## src/rtl/cpu_types_pkg.sv

```systemverilog
// Shared types for the datapath memory-request protocol.
package cpu_types_pkg;

  typedef enum logic [1:0] {
    FREE   = 2'd0,
    BUSY   = 2'd1,
    ACCESS = 2'd2,
    ERROR  = 2'd3
  } ramstate_t;

  typedef logic [31:0] word_t;

  typedef enum logic [1:0] {
    IDLE,
    IACC,
    DACC,
    RESP
  } arb_state_t;

  // Response word returned when an access errors out or times out.
  localparam word_t BAD_WORD = 32'hBAD1_BAD1;

endpackage

```

## src/rtl/memory_arbiter_if.sv

```systemverilog
// Request/response bundle between the CPU-side request logic, the arbiter and the RAM.
interface memory_arbiter_if #(
  parameter int ADDR_W = 32,
  parameter int DATA_W = 32
);
  import cpu_types_pkg::*;

  logic              iREN;
  logic [ADDR_W-1:0] iaddr;
  logic [DATA_W-1:0] iload;
  logic              ihit;

  logic              dREN;
  logic              dWEN;
  logic [ADDR_W-1:0] daddr;
  logic [DATA_W-1:0] dstore;
  logic [DATA_W-1:0] dload;
  logic              dhit;

  logic              ramREN;
  logic              ramWEN;
  logic [ADDR_W-1:0] ramaddr;
  logic [DATA_W-1:0] ramstore;
  logic [DATA_W-1:0] ramload;
  ramstate_t         ramstate;

  logic              merr;

  // Arbiter view.
  modport slave (
    input  iREN, iaddr, dREN, dWEN, daddr, dstore, ramload, ramstate,
    output iload, ihit, dload, dhit, ramREN, ramWEN, ramaddr, ramstore, merr
  );

  // Environment view (request unit + RAM).
  modport master (
    output iREN, iaddr, dREN, dWEN, daddr, dstore, ramload, ramstate,
    input  iload, ihit, dload, dhit, ramREN, ramWEN, ramaddr, ramstore, merr
  );

endinterface

```

## src/rtl/memory_arbiter_wait_counter.sv

```systemverilog
// Saturating RAM wait-state counter; flags when the wait budget is used up.
module wait_counter #(
  parameter int LIMIT = 16,
  localparam int W    = $clog2(LIMIT + 1)
) (
  input  logic CLK,
  input  logic nRST,
  input  logic clr,
  input  logic en,
  output logic expired
);

  logic [W-1:0] count;

  assign expired = (count == W'(LIMIT));

  // Count stalled cycles, holding at LIMIT instead of wrapping.
  always_ff @(posedge CLK or negedge nRST) begin
    if (!nRST)                count <= '0;
    else if (clr)             count <= '0;
    else if (en && !expired)  count <= count + 1'b1;
  end

endmodule

```

## src/rtl/memory_arbiter.sv

```systemverilog
// Serialises instruction and data requests onto a single-ported RAM with
// alternating priority, wait-state handling and a timeout/error path.
module memory_arbiter
  import cpu_types_pkg::*;
#(
  parameter int ADDR_W  = 32,
  parameter int DATA_W  = 32,
  parameter int TIMEOUT = 16
) (
  input logic              CLK,
  input logic              nRST,
  memory_arbiter_if.slave  bus
);

  arb_state_t        state;
  logic              last_d;
  logic              is_d;
  logic              is_wr;
  logic              expired;
  logic              take_d;
  logic              take_i;
  logic              fin;
  logic              err;
  logic [DATA_W-1:0] resp_q;
  logic [DATA_W-1:0] resp_nxt;
  logic [ADDR_W-1:0] grant_addr;

  wait_counter #(.LIMIT(TIMEOUT)) u_wait (
    .CLK     (CLK),
    .nRST    (nRST),
    .clr     (state == IDLE),
    .en      ((state == IACC || state == DACC) && bus.ramstate != ACCESS),
    .expired (expired)
  );

  // Grant: data by default, instruction when the previous grant was data.
  always_comb begin
    take_d     = (bus.dREN | bus.dWEN) & (~bus.iREN | ~last_d);
    take_i     = bus.iREN & ~take_d;
    grant_addr = take_d ? bus.daddr : bus.iaddr;
  end

  // Completion decode: RAM done, or error/timeout substitutes the bad word.
  always_comb begin
    fin      = 1'b0;
    err      = 1'b0;
    resp_nxt = resp_q;
    if (bus.ramstate == ACCESS) begin
      fin = 1'b1;
      if (!is_wr) resp_nxt = bus.ramload;
    end else if (bus.ramstate == ERROR || expired) begin
      fin      = 1'b1;
      err      = 1'b1;
      resp_nxt = DATA_W'(BAD_WORD);
    end
  end

  // Access sequencer with registered RAM strobes and hit pulses.
  always_ff @(posedge CLK or negedge nRST) begin
    if (!nRST) begin
      state        <= IDLE;
      last_d       <= 1'b0;
      is_d         <= 1'b0;
      is_wr        <= 1'b0;
      resp_q       <= '0;
      bus.iload    <= '0;
      bus.ihit     <= 1'b0;
      bus.dload    <= '0;
      bus.dhit     <= 1'b0;
      bus.ramREN   <= 1'b0;
      bus.ramWEN   <= 1'b0;
      bus.ramaddr  <= '0;
      bus.ramstore <= '0;
      bus.merr     <= 1'b0;
    end else begin
      case (state)
        IDLE: begin
          if (take_d || take_i) begin
            // Latch the request; CPU-side inputs are ignored until the next grant.
            is_d         <= take_d;
            is_wr        <= take_d & bus.dWEN;
            bus.ramaddr  <= grant_addr;
            bus.ramstore <= take_d ? bus.dstore : '0;
            bus.ramREN   <= ~(take_d & bus.dWEN);
            bus.ramWEN   <= take_d & bus.dWEN;
            state        <= take_d ? DACC : IACC;
          end
        end
        IACC, DACC: begin
          if (fin) begin
            bus.ramREN <= 1'b0;
            bus.ramWEN <= 1'b0;
            resp_q     <= resp_nxt;
            if (is_d) begin
              bus.dhit  <= 1'b1;
              bus.dload <= resp_nxt;
            end else begin
              bus.ihit  <= 1'b1;
              bus.iload <= resp_nxt;
            end
            if (err) bus.merr <= 1'b1;
            state <= RESP;
          end
        end
        RESP: begin
          bus.ihit <= 1'b0;
          bus.dhit <= 1'b0;
          last_d   <= is_d;
          state    <= IDLE;
        end
        default: state <= IDLE;
      endcase
    end
  end

endmodule

```

## src/flat_wrapper.sv

```systemverilog
// flat-port wrapper written by rule: the top's interface ports become plain ports
module memory_arbiter_flat import cpu_types_pkg::*;
#(
  parameter int ADDR_W  = 32,
  parameter int DATA_W  = 32,
  parameter int TIMEOUT = 16
)
  (CLK, nRST, bus_iREN, bus_iaddr, bus_dREN, bus_dWEN, bus_daddr, bus_dstore, bus_ramload, bus_ramstate, bus_iload, bus_ihit, bus_dload, bus_dhit, bus_ramREN, bus_ramWEN, bus_ramaddr, bus_ramstore, bus_merr);
  memory_arbiter_if #(.ADDR_W(ADDR_W), .DATA_W(DATA_W)) bus_i ();
  input logic CLK;
  input logic nRST;
  input wire logic [$bits(bus_i.iREN)-1:0] bus_iREN;
  input wire logic [$bits(bus_i.iaddr)-1:0] bus_iaddr;
  input wire logic [$bits(bus_i.dREN)-1:0] bus_dREN;
  input wire logic [$bits(bus_i.dWEN)-1:0] bus_dWEN;
  input wire logic [$bits(bus_i.daddr)-1:0] bus_daddr;
  input wire logic [$bits(bus_i.dstore)-1:0] bus_dstore;
  input wire logic [$bits(bus_i.ramload)-1:0] bus_ramload;
  input wire logic [$bits(bus_i.ramstate)-1:0] bus_ramstate;
  output wire logic [$bits(bus_i.iload)-1:0] bus_iload;
  output wire logic [$bits(bus_i.ihit)-1:0] bus_ihit;
  output wire logic [$bits(bus_i.dload)-1:0] bus_dload;
  output wire logic [$bits(bus_i.dhit)-1:0] bus_dhit;
  output wire logic [$bits(bus_i.ramREN)-1:0] bus_ramREN;
  output wire logic [$bits(bus_i.ramWEN)-1:0] bus_ramWEN;
  output wire logic [$bits(bus_i.ramaddr)-1:0] bus_ramaddr;
  output wire logic [$bits(bus_i.ramstore)-1:0] bus_ramstore;
  output wire logic [$bits(bus_i.merr)-1:0] bus_merr;
  assign bus_i.iREN = bus_iREN;
  assign bus_i.iaddr = bus_iaddr;
  assign bus_i.dREN = bus_dREN;
  assign bus_i.dWEN = bus_dWEN;
  assign bus_i.daddr = bus_daddr;
  assign bus_i.dstore = bus_dstore;
  assign bus_i.ramload = bus_ramload;
  assign bus_i.ramstate = bus_ramstate;
  assign bus_iload = bus_i.iload;
  assign bus_ihit = bus_i.ihit;
  assign bus_dload = bus_i.dload;
  assign bus_dhit = bus_i.dhit;
  assign bus_ramREN = bus_i.ramREN;
  assign bus_ramWEN = bus_i.ramWEN;
  assign bus_ramaddr = bus_i.ramaddr;
  assign bus_ramstore = bus_i.ramstore;
  assign bus_merr = bus_i.merr;
  memory_arbiter #(.ADDR_W(ADDR_W), .DATA_W(DATA_W), .TIMEOUT(TIMEOUT)) u_core (.CLK(CLK), .nRST(nRST), .bus(bus_i));
endmodule
```

## config.mk

```make
export PLATFORM = asap7
export DESIGN_NAME = memory_arbiter_flat
export DESIGN_NICKNAME = d
export VERILOG_FILES = /design/src/rtl/cpu_types_pkg.sv /design/src/rtl/memory_arbiter_if.sv /design/src/rtl/memory_arbiter_wait_counter.sv /design/src/rtl/memory_arbiter.sv /design/src/flat_wrapper.sv
export SDC_FILE = /design/constraint.sdc
export NUM_CORES = 1
export LEC_CHECK = 0
export ABC_CLOCK_PERIOD_IN_PS = 280
export BUFFER_PORTS_ARGS = -buffer_cell BUFx2_ASAP7_75t_R
export CAP_MARGIN = 20
export CELL_PAD_IN_SITES_DETAIL_PLACEMENT = 1
export CELL_PAD_IN_SITES_GLOBAL_PLACEMENT = 1
export CORE_MARGIN = 0.75
export CORE_UTILIZATION = 43
export CORNER = TC
export DETAILED_ROUTE_END_ITERATION = 16
export GPL_TIMING_DRIVEN = 0
export PLACE_DENSITY = 0.86
export SKIP_LAST_GASP = 1
export SYNTH_ARGS = -nofsm -noshare
export SYNTH_HDL_FRONTEND = slang
export SYNTH_SLANG_ARGS = --single-unit
```

## constraint.sdc

```tcl
# times in ps, capacitances in fF
create_clock -name CLK -period 280 [get_ports CLK]
set_input_delay 42 -clock CLK [delete_from_list [all_inputs] [get_ports CLK]]
set_output_delay 42 -clock CLK [all_outputs]
set_load 10 [all_outputs]
```

==> results by group, run 1 <==
Pwr
  – Leakage: 124 nW
  – Max VDD drop: 7.06 mV
  – PD cells: 28600 nW/um2

Timing
  – Headroom to the max-slew limit: 29.3%
  – Max Fclk: 3660 MHz
  – Final setup TNS: 0 ps
  – Final Max Tran Viols: 0
  – Final setup margin: approximately 6.7 ps
  – Final min period: 273 ps
  – Setup violators final: 0
  – Final hold violations: 0
  – Hold WS: around 3.8 ps
  – Fin crit share: 97.6%
  – RSZ-0062 raised after global routing: no
  – Worst-Margin Slew: ~230 ps
  – Clk_skew: 6.36 ps

Synth
  – Post-synth top area cell: DFFASRHQNx1
  – Most instantiated library cell after synthesis: DFFASRHQNx1
  – Library cells used by synthesis: 32
  – Top-area cell type share of the netlist area: 50.1%
  – Post-synthesis instance total: 889
  – Number of synthesized register bits: 175
  – Ys flop type: DFFASRHQNx1
  – Mean Syn Cell Area: 0.149 um2
  – FFs w/ async S/R, synth: 100%
  – Post-synthesis sequential area ratio: roughly 50%
  – Most frequent cells after synthesis: 175 x DFFASRHQNx1, 156 x INVx1, 71 x OA21x2
  – Ys Warns: 1
  – Synth area leaders: DFFASRHQNx1 50%, OA21x2 5.5%, INVx1 5.2%
  – Mapped Area: 132 um2

Route
  – DR pass1 iterations: 4
  – DRT antenna net count: 0
  – Initial DRC count: between 300 and 400
  – DR vias/cell: 7.05
  – DRT Wirelength: 3.89 mm
  – Mean routed wirelength per cell: 2.38 um
  – Drc violations: 0
  – Routed vias: 11600

CTS
  – CTS Buf Count: 17
  – Worst-Skew Late Latency: between 80 and 90 ps
  – Clk root buf: BUFx4
  – CTS tree: done
  – Clk sink count: 175
  – H-Tree Depth: 4
  – Clk buf depth: 2
  – Clock slew at reported path FFs: ~17 ps

Worst setup path
  – Worst Path Max Fanout: 10
  – Crit path capture type: register
  – Worst Path Required: 345 ps
  – Critical path's top delay family: simple AND/OR/NAND/NOR gates
  – Crit-path most repeated cell: AND2x2
  – Buf+Inv Stages, Crit Path: 2
  – Slowest CP cell: DFFASRHQNx1
  – Crit Path Category: register to register
  – CP cell instances: BUFx6f, AND2x2, NOR2x1, AND2x2, BUFx2, AO32x1
  – Worst EP arrival: roughly 340 ps
  – Crit start category: register
  – Critical Path Max Stage Delay: 62 ps

Run status
  – Status: completed

Min path
  – Hold Path Class: primary input to register

Floorplan
  – DIE AREA: about 360 um2
  – Die height: 19.0 um
  – Starting density of the core: approximately 44%
  – IO Pins: 268
  – CORE AREA: 302 um2
  – FP Rows: 64
  – Width of the chip: ~19 um

Global route
  – Gr ovfl total: 0
  – Vias in the first global route: between 10000 and 15000
  – GRT Util Overall: between 10% and 20%
  – First-pass GRT wire length: roughly 6 mm
  – Pin count of the biggest net entering global routing: 65

Final layout
  – Share of layout cells above drive strength 1: 43.2%
  – Final core area utilization: 59.9%
  – Seq. cell area: 66.3 um2
  – Nets: 1632
  – Fillers: 2309
  – N_diodes: 0
  – Multi-input logic area: roughly 52 um2
  – Area delta synth->final: 36.7%

Placement
  – Post-DP HPWL: 2.55 mm
  – Place WS: -14.6 ps
  – GPL Wtd Cong: between 0.5 and 0.6
  – Port Buf Inserts: 266

Job
  – MaxCap Viol Count: 0
routing by layer:
metal,global-route usage [%],wire length (um)
M2,26.9,1260
M3,28.2,2050
M4,4.29,431
M7,0,0
M5,3.66,149
M6,0,0
tightest hold or removal path, cell delays in order:
cell and delay [ps]:
BUFx2 15, BUFx2 21, NOR2x1 13, AOI22x1 11
report_power, final:
| group | switching, mW | internal [mW] | total (mW) | leakage, nW |
|---|---|---|---|---|
| Sequential | 0.202 | 1.26 | 1.46 | 31.9 |
| Combinational | 2.03 | 1.06 | 3.09 | 84.9 |
| Clock | 0.295 | 0.341 | 0.637 | 7.58 |
cell families after synthesis:
logic type	share of synthesized area, %
compound gates	27.8
flops	50.1
fa+ha+maj	0.0991
buf+inv	10.7
other cells	0.0330
simple gates	11.1
xor+xnor	0.121
sequential cells by signal, summed over array words and instances (netlist names):
register             flops
u_core.is_d              1
u_core.is_wr             1
u_core.bus.iload        32
u_core.bus.ihit          1
u_core.bus.ramWEN        1
u_core.bus.ramREN        1
u_core.bus.merr          1
u_core.last_d            1
u_core.bus.ramstore     32
u_core.bus.dload        32
u_core.bus.ramaddr      32
u_core.state             2
u_core.bus.dhit          1
u_core.u_wait.count      5
u_core.resp_q           32
through the flow:
stage	instance area (um2)	total power, mW	std cells
after floorplan	140	3.85	1063
after global placement	163	4.40	1457
after detailed placement	164	4.43	1459
after CTS	180	5.11	1623
after global routing	181	5.33	1638
final	181	5.18	1638
layout by cell type, fill, tap and decap left out, types with 32 or more instances in the layout:
master and count:
INVx1 155, DFFASRHQNx1 175, AOI22x1 46, NAND2x1 36
BUFx2 456, AO22x1 32, AO32x1 36, TIEHIx1 175
OA211x2 34, OA21x2 71, AO21x1 70
cell type report:
type                       instances  area share [%]
tap                              128            2.06
timing repair buffer             415            17.2
buffer                            83            4.32
multi-input combinational        473            28.7
sequential                       175            36.6
clock buffer                      23            2.45
inverter                         157            3.82
clock inverter                     9           0.580
tie                              175            4.23
worst paths after layout:
| kind | slack [ps] | end | startpoint | depth (start not counted) |
|---|---|---|---|---|
| hold / removal | 4 | u_core.resp_q[0]$_DFFE_PN0P_ | bus_ramload[0] | 4 |
| setup / recovery | 7 | u_core.bus.dload[11]$_DFFE_PN0P_ | u_core.state[1]$_DFFE_PN0P_ | 6 |
| min in group asynchronous | 6 | u_core.resp_q[15]$_DFFE_PN0P_ | nRST | 4 |
| hold reg to reg | 56 | u_core.bus.merr$_DFFE_PN0P_ | u_core.bus.merr$_DFFE_PN0P_ | 1 |
| max in group asynchronous | 170 | u_core.bus.ramaddr[21]$_DFFE_PN0P_ | nRST | 4 |
| setup reg to reg | 7 | u_core.bus.dload[11]$_DFFE_PN0P_ | u_core.state[1]$_DFFE_PN0P_ | 6 |
timing repair:
action | CTS | global route
resized for setup | 9 | 9
hold buffers | 131 | 4
setup buffers | 1 | 11
hold endpoints to repair | 132 | 4
endpoints found under the setup margin | 70 | 34
No activity file was read; power rests on OpenSTA's default activity.
==> inputs of run 2 (changes only) <==
--- a/config.mk
+++ b/config.mk
@@ -15,7 +15,7 @@
 export CORNER = TC
 export DETAILED_ROUTE_END_ITERATION = 16
 export GPL_TIMING_DRIVEN = 0
-export PLACE_DENSITY = 0.86
+export PLACE_DENSITY_LB_ADDON = 0.1
 export SKIP_LAST_GASP = 1
 export SYNTH_ARGS = -nofsm -noshare
 export SYNTH_HDL_FRONTEND = slang
==> run 2 against run 1 <==
  * Register-to-register slack hardly changed
  * Clock skew is 0.95 ps higher
  * Hold slack got worse by 1.8 ps
  * Setup slack worse by 1.2 ps
  * Total power is 1.5% lower
  * Critical path depth is 1 higher
  * Clock-buffer cell count down 3
  * Flip-flop and latch count did not move
  * Critical endpoint is now u_core.resp_q[25]$_DFFE_PN0P_
  * Largest cell class unchanged
==> results by group, run 2 (same netlist as run 1, synthesis figures left out) <==
Timing
  – Worst-Margin Slew: around 120 ps
  – Final setup margin: around 5.5 ps
  – Setup violators final: 0
  – Final min period: 275 ps
  – Final hold violations: 0
  – RSZ-0062 raised after global routing: yes
  – Fin crit share: 98.0%
  – Max Fclk: 3640 MHz
  – Headroom to the max-slew limit: 61.8%
  – Clk_skew: 7.30 ps
  – Final Max Tran Viols: 0

Worst setup path
  – CP cell instances: BUFx6f, XNOR2x2, BUFx6f, OR3x1, BUFx6f, BUFx12f, AOI22x1
  – Worst Path Max Fanout: 10
  – Crit start category: register
  – Crit path capture type: register
  – Slowest CP cell: DFFASRHQNx1
  – Crit-path most repeated cell: BUFx6f
  – Worst EP arrival: 339 ps
  – Reg2Reg Setup Slack: 5 ps
  – Worst Path Required: about 340 ps
  – Critical Path Max Stage Delay: 59 ps
  – Crit Path Category: register to register

Global route
  – First-pass GRT wire length: 5.73 mm
  – GRT Util Overall: between 10% and 20%
  – Pin count of the biggest net entering global routing: 62
  – Gr ovfl total: 0
  – Vias in the first global route: 11200

CTS
  – Clk sink count: about 180
  – Clk root buf: BUFx4
  – H-Tree Depth: 4
  – CTS tree: done
  – Clock slew at reported path FFs: 21 ps
  – Clk buf depth: 2
  – CTS Buf Count: 17
  – Worst-Skew Late Latency: 88 ps

Final layout
  – Most frequent cells in the layout: 459 x BUFx2, 175 x DFFASRHQNx1, 175 x TIEHIx1
  – Share of layout cells above drive strength 1: between 40% and 50%
  – Non-filler cells, final: 1629
  – Final instance area: 181 um2
  – Most common cell after layout, fill and taps aside: BUFx2
  – N_diodes: 0
  – Area delta synth->final: 36.5%
  – Nets: 1623
  – Final core area utilization: 59.8%

Floorplan
  – CORE AREA: a little over 300 um2
  – Width of the chip: 19.0 um
  – Starting density of the core: 43.8%
  – Die height: 19.0 um
  – IO Pins: 268
  – FP Rows: 64
  – DIE AREA: 363 um2

Route
  – DR pass1 iterations: 4
  – DR vias/cell: 6.86
  – Mean routed wirelength per cell: 2.24 um
  – DRT Wirelength: 3.64 mm
  – Routed vias: between 10000 and 15000
  – DRT antenna net count: 0
  – Initial DRC count: roughly 300
  – Drc violations: 0

Pwr
  – Max VDD drop: 6.51 mV
  – Leakage: 123 nW
  – PD cells: 28200 nW/um2

Min path
  – Hold Path Class: primary input to async pin

Run status
  – Status: completed

Placement
  – Placed insts: around 1500
  – Port Buf Inserts: ~270
  – Cell Area, Placed: 165 um2
  – GPL Wtd Cong: 0.567
  – Place WS: -14.1 ps
  – Post-DP HPWL: 2.52 mm

Job
  – MaxCap Viol Count: 0
run 2: cell count changes in the layout (fill, tap and decap cells not counted):
cell	delta
BUFx3	-12
BUFx24	+1
BUFx2	+3
INVx6	+2
BUFx10	-3
INVx5	-2
BUFx8	+1
BUFx4f	-1
BUFx6f	-1
AO21x2	+1
AO21x1	-1
CKINVDCx6p67	+2
INVx3	+1
run 2: worst max-delay path: cells and delay by family (launching register included):
family | cells | cell delay (ps)
compound gates | 1 | 16
xor+xnor | 1 | 41
buf+inv | 4 | 100
flops | 1 | 59
simple gates | 1 | 31
run 2: area by class of cell:
type / instances / area [um2]
fill: 2310 / 122
sequential: 175 / 66.3
multi-input combinational: 473 / 51.9
timing repair buffer: 407 / 30.8
tie: 175 / 7.65
buffer: 82 / 7.61
inverter: 157 / 6.91
clock buffer: 20 / 3.92
tap: 128 / 3.73
clock inverter: 12 / 1.85
run 2: final timing paths:
kind,cells after the start,start,end
worst max-delay path,7,u_core.state[1]$_DFFE_PN0P_,u_core.resp_q[25]$_DFFE_PN0P_
worst min-delay path,4,nRST,u_core.bus.ramaddr[13]$_DFFE_PN0P_
worst max register to register,7,u_core.state[1]$_DFFE_PN0P_,u_core.resp_q[25]$_DFFE_PN0P_
worst min register to register,1,u_core.bus.ihit$_DFFE_PN0P_,u_core.bus.ihit$_DFFE_PN0P_
max in group asynchronous,5,nRST,u_core.resp_q[8]$_DFFE_PN0P_
min in group CLK,4,bus_dstore[26],u_core.bus.ramstore[26]$_DFFE_PN0P_
run 2: through the flow:
step	power [mW]	hold slack [ps]	setup TNS [ps]
after floorplan	3.85	20.8	0
after global placement	4.41	55.6	-14380
after detailed placement	4.44	57.4	-294
after CTS	5.10	1.28	0
after global routing	5.26	0.0154	-3.14
final	5.11	2.08	0
run 2: what timing repair did:
action                     CTS  global route
hold endpoints to repair   142             0
setup buffers                2             0
hold buffers               136             0
gates resized for setup      5             8
setup endpoints to repair   34            42
run 2: layer usage:
| metal | global-route usage [%] | wire [um] | vias to the layer above |
|---|---|---|---|
| M1 | - | - | 4102 |
| M2 | 27.3 | 1290 | 6143 |
| M3 | 25.4 | 1800 | 759 |
| M4 | 4.52 | 411 | 165 |
| M5 | 3.43 | 138 | 0 |
| M6 | 0 | 0 | 0 |
| M7 | 0 | 0 | - |
run 2: power by group:
group          internal (mW)  switching (mW)  total [mW]  leakage [nW]
logic                   1.03            2.00        3.03          84.1
registers               1.25           0.199        1.45          31.9
clock network          0.314           0.307       0.622          7.31
total                   2.60            2.50        5.11           123
==> inputs of run 3 (changes only) <==
--- a/config.mk
+++ b/config.mk
@@ -19,4 +19,6 @@
 export SKIP_LAST_GASP = 1
 export SYNTH_ARGS = -nofsm -noshare
 export SYNTH_HDL_FRONTEND = slang
+export SYNTH_HIERARCHICAL = 1
+export SYNTH_MINIMUM_KEEP_SIZE = 0
 export SYNTH_SLANG_ARGS = --single-unit
==> run 3 against run 2 <==
  * The run now ends with setup timing unresolved
  * Flip-flop and latch count stayed put
  * Largest cell class unchanged
  * Setup slack lost 13 ps
  * Routed wire length down 4.1%
  * Clock-buffer cell count up 1
  * Combinational power fell by 2%
  * Sequential share of layout area is 0.96 points higher
  * Cell count fell by 2.8%
  * Via count shrank 7.1%
  * Sequential power is essentially flat
  * Die area down 4.5%
  * Register-to-register slack lost 13 ps
  * Hold slack improved by 4.1 ps
==> results by group, run 3 <==
Route
  – Drc violations: 0
  – Routed vias: a little over 10000
  – Mean routed wirelength per cell: approximately 2.2 um
  – Initial DRC count: 158
  – DRT Wirelength: 3.50 mm
  – DRT antenna net count: 0
  – DR vias/cell: between 6 and 7
  – DR pass1 iterations: 4

Pwr
  – PD cells: approximately 29000 nW/um2
  – Leakage: about 130 nW
  – Max VDD drop: 11.1 mV

Worst setup path
  – Worst Path Required: 347 ps
  – CP cell instances: INVx1, AND5x2, NOR2x2, OR3x2, BUFx4f, NAND2x1, OA21x2
  – Worst Path Max Fanout: 10
  – Critical path's top delay family: simple AND/OR/NAND/NOR gates
  – Worst r2r src: u_core/u_wait/count[4]$_DFFE_PN0P_
  – CP startpoint: u_core/u_wait/count[4]$_DFFE_PN0P_
  – Reg2Reg Setup Slack: -8 ps
  – Crit Path Category: register to register
  – Crit start category: register
  – Worst reg2reg endpoint: u_core/bus.dload[3]$_DFFE_PN0P_
  – CP Depth: 7
  – Slowest CP cell: DFFASRHQNx1
  – Buf+Inv Stages, Crit Path: 2
  – Critical Path Max Stage Delay: 63 ps
  – Crit path capture type: register
  – Worst EP arrival: 355 ps
  – Reg2Reg Depth: 7

Timing
  – Worst-Margin Slew: 218 ps
  – Setup violators final: 69
  – Final Max Tran Viols: 0
  – Fin crit share: 103%
  – Max Fclk: 3480 MHz
  – Clk_skew: between 5 and 6 ps
  – Final min period: 288 ps
  – Headroom to the max-slew limit: 32.0%
  – RSZ-0062 raised after global routing: yes
  – Hold WS: 6.21 ps
  – Final setup margin: -7.66 ps
  – Final setup TNS: -233 ps
  – Final hold violations: 0

Final layout
  – Share of layout cells above drive strength 1: 46.4%
  – N_diodes: 0
  – Area delta synth->final: 39.8%
  – Nets: 1580
  – Non-filler cells, final: 1584
  – Most frequent cells in the layout: 441 x BUFx2, 176 x INVx1, 175 x DFFASRHQNx1, 175 x TIEHIx1
  – Most common cell after layout, fill and taps aside: BUFx2
  – Final core area utilization: ~61%

Global route
  – Gr ovfl total: 0
  – GRT Util Overall: roughly an eighth
  – First-pass GRT wire length: 5.35 mm
  – Pin count of the biggest net entering global routing: 67
  – Vias in the first global route: 10300

Synth
  – Post-synthesis sequential area ratio: 52.7%
  – Most instantiated library cell after synthesis: INVx1
  – Mean Syn Cell Area: 0.152 um2
  – Most frequent cells after synthesis: 176 x INVx1, 175 x DFFASRHQNx1, 72 x AO21x1
  – Library cells used by synthesis: 32
  – Post-synth top area cell: DFFASRHQNx1
  – Mapped Area: around 130 um2
  – Synth area leaders: DFFASRHQNx1 53%, INVx1 6.1%, OA21x2 5.8%
  – FFs w/ async S/R, synth: 100%
  – Number of synthesized register bits: 175
  – Post-synthesis instance total: 829
  – Ys flop type: DFFASRHQNx1
  – Ys Warns: 34
  – Top-area cell type share of the netlist area: 52.7%

CTS
  – Worst-Skew Late Latency: ~86 ps
  – H-Tree Depth: 4
  – Clk buf depth: 2
  – Clk root buf: BUFx4
  – CTS Buf Count: 17
  – Clk sink count: 175
  – CTS tree: done
  – Clock slew at reported path FFs: ~18 ps

Placement
  – Port Buf Inserts: 267
  – Place WS: -26.2 ps
  – Placed insts: 1397
  – Post-DP HPWL: approximately 2.3 mm
  – GPL Wtd Cong: 0.557

Floorplan
  – Starting density of the core: 43.4%
  – FP Rows: 63
  – Die height: approximately 19 um
  – IO Pins: 268
  – Width of the chip: ~19 um
  – DIE AREA: about 350 um2
  – CORE AREA: 290 um2

Min path
  – Hold_sp: bus_ramload[28]
  – Hold Path Depth: 4
  – Hold Path Class: primary input to register
  – Hold EP: u_core/bus.dload[28]$_DFFE_PN0P_

Job
  – MaxCap Viol Count: 0

Run status
  – Violated checks: setup timing
  – Status: finished with violations
run 3: layout make-up:
| cell class | count | area [um2] |
|---|---|---|
| fillers | 2245 | 114 |
| flip-flops and latches | 175 | 66.3 |
| multi-input cells | 414 | 45.9 |
| repair buffers | 424 | 32.1 |
| inverters | 176 | 7.70 |
| tie cells | 175 | 7.65 |
| plain buffers | 62 | 6.98 |
| clock buffers | 21 | 3.99 |
| well taps | 126 | 3.67 |
| clock inverters | 11 | 1.79 |
run 3: worst reg2reg max path, delay by kind of cell, from the launching register on:
family | cells | stage delay [ps]
simple gates | 4 | 125
flops | 1 | 63
buf+inv | 2 | 57
compound gates | 1 | 24
run 3: power breakdown:
part | switching (mW) | leakage, nW | internal (mW)
Clock | 0.311 | 7.36 | 0.317
Combinational | 1.91 | 88.0 | 1.07
Sequential | 0.208 | 31.4 | 1.24
Total | 2.43 | 127 | 2.63
run 3: how the worst max path moves through the flow:
| stage | to |
|---|---|
| 3_5_place_dp | u_core/bus.dload[15]$_DFFE_PN0P_ |
| 4_1_cts | u_core/bus.dload[3]$_DFFE_PN0P_ |
| 2_1_floorplan | u_core/bus.dload[11]$_DFFE_PN0P_ |
| 6_report | u_core/bus.dload[3]$_DFFE_PN0P_ |
| 5_1_grt | u_core/bus.dload[20]$_DFFE_PN0P_ |
| 3_3_place_gp | u_core/bus.ramaddr[10]$_DFFE_PN0P_ |
run 3: what timing repair did:
action                     CTS  global route
hold endpoints to repair   174             0
pin swaps                   12            16
setup endpoints to repair   95            78
gates resized for setup     14            19
setup buffers                5             2
gates cloned                 3             3
hold buffers               142             0
run 3: metal layers:
layer	track usage (%)	wire length, um
M7	0	0
M3	26.2	1780
M5	3.48	134
M4	4.72	367
M2	25.6	1220
M6	0	0
run 3: kinds of logic (layout without fill, tap and decap cells):
family	count (synthesis)	count (layout)	synth area share (%)
flip-flops	175	175	52.7
AND/OR/NAND/NOR	105	105	7.85
other	2	175	0.0694
XOR/XNOR	2	2	0.278
AO/OA/AOI/OAI	307	307	27.9
buffers and inverters	238	694	11.3
run 3: through the flow:
step	power, mW	area [um2]
global route	5.20	176
CTS	5.01	175
floorplan	3.77	134
finish	5.05	176
global placement	4.30	157
detailed placement	4.33	158
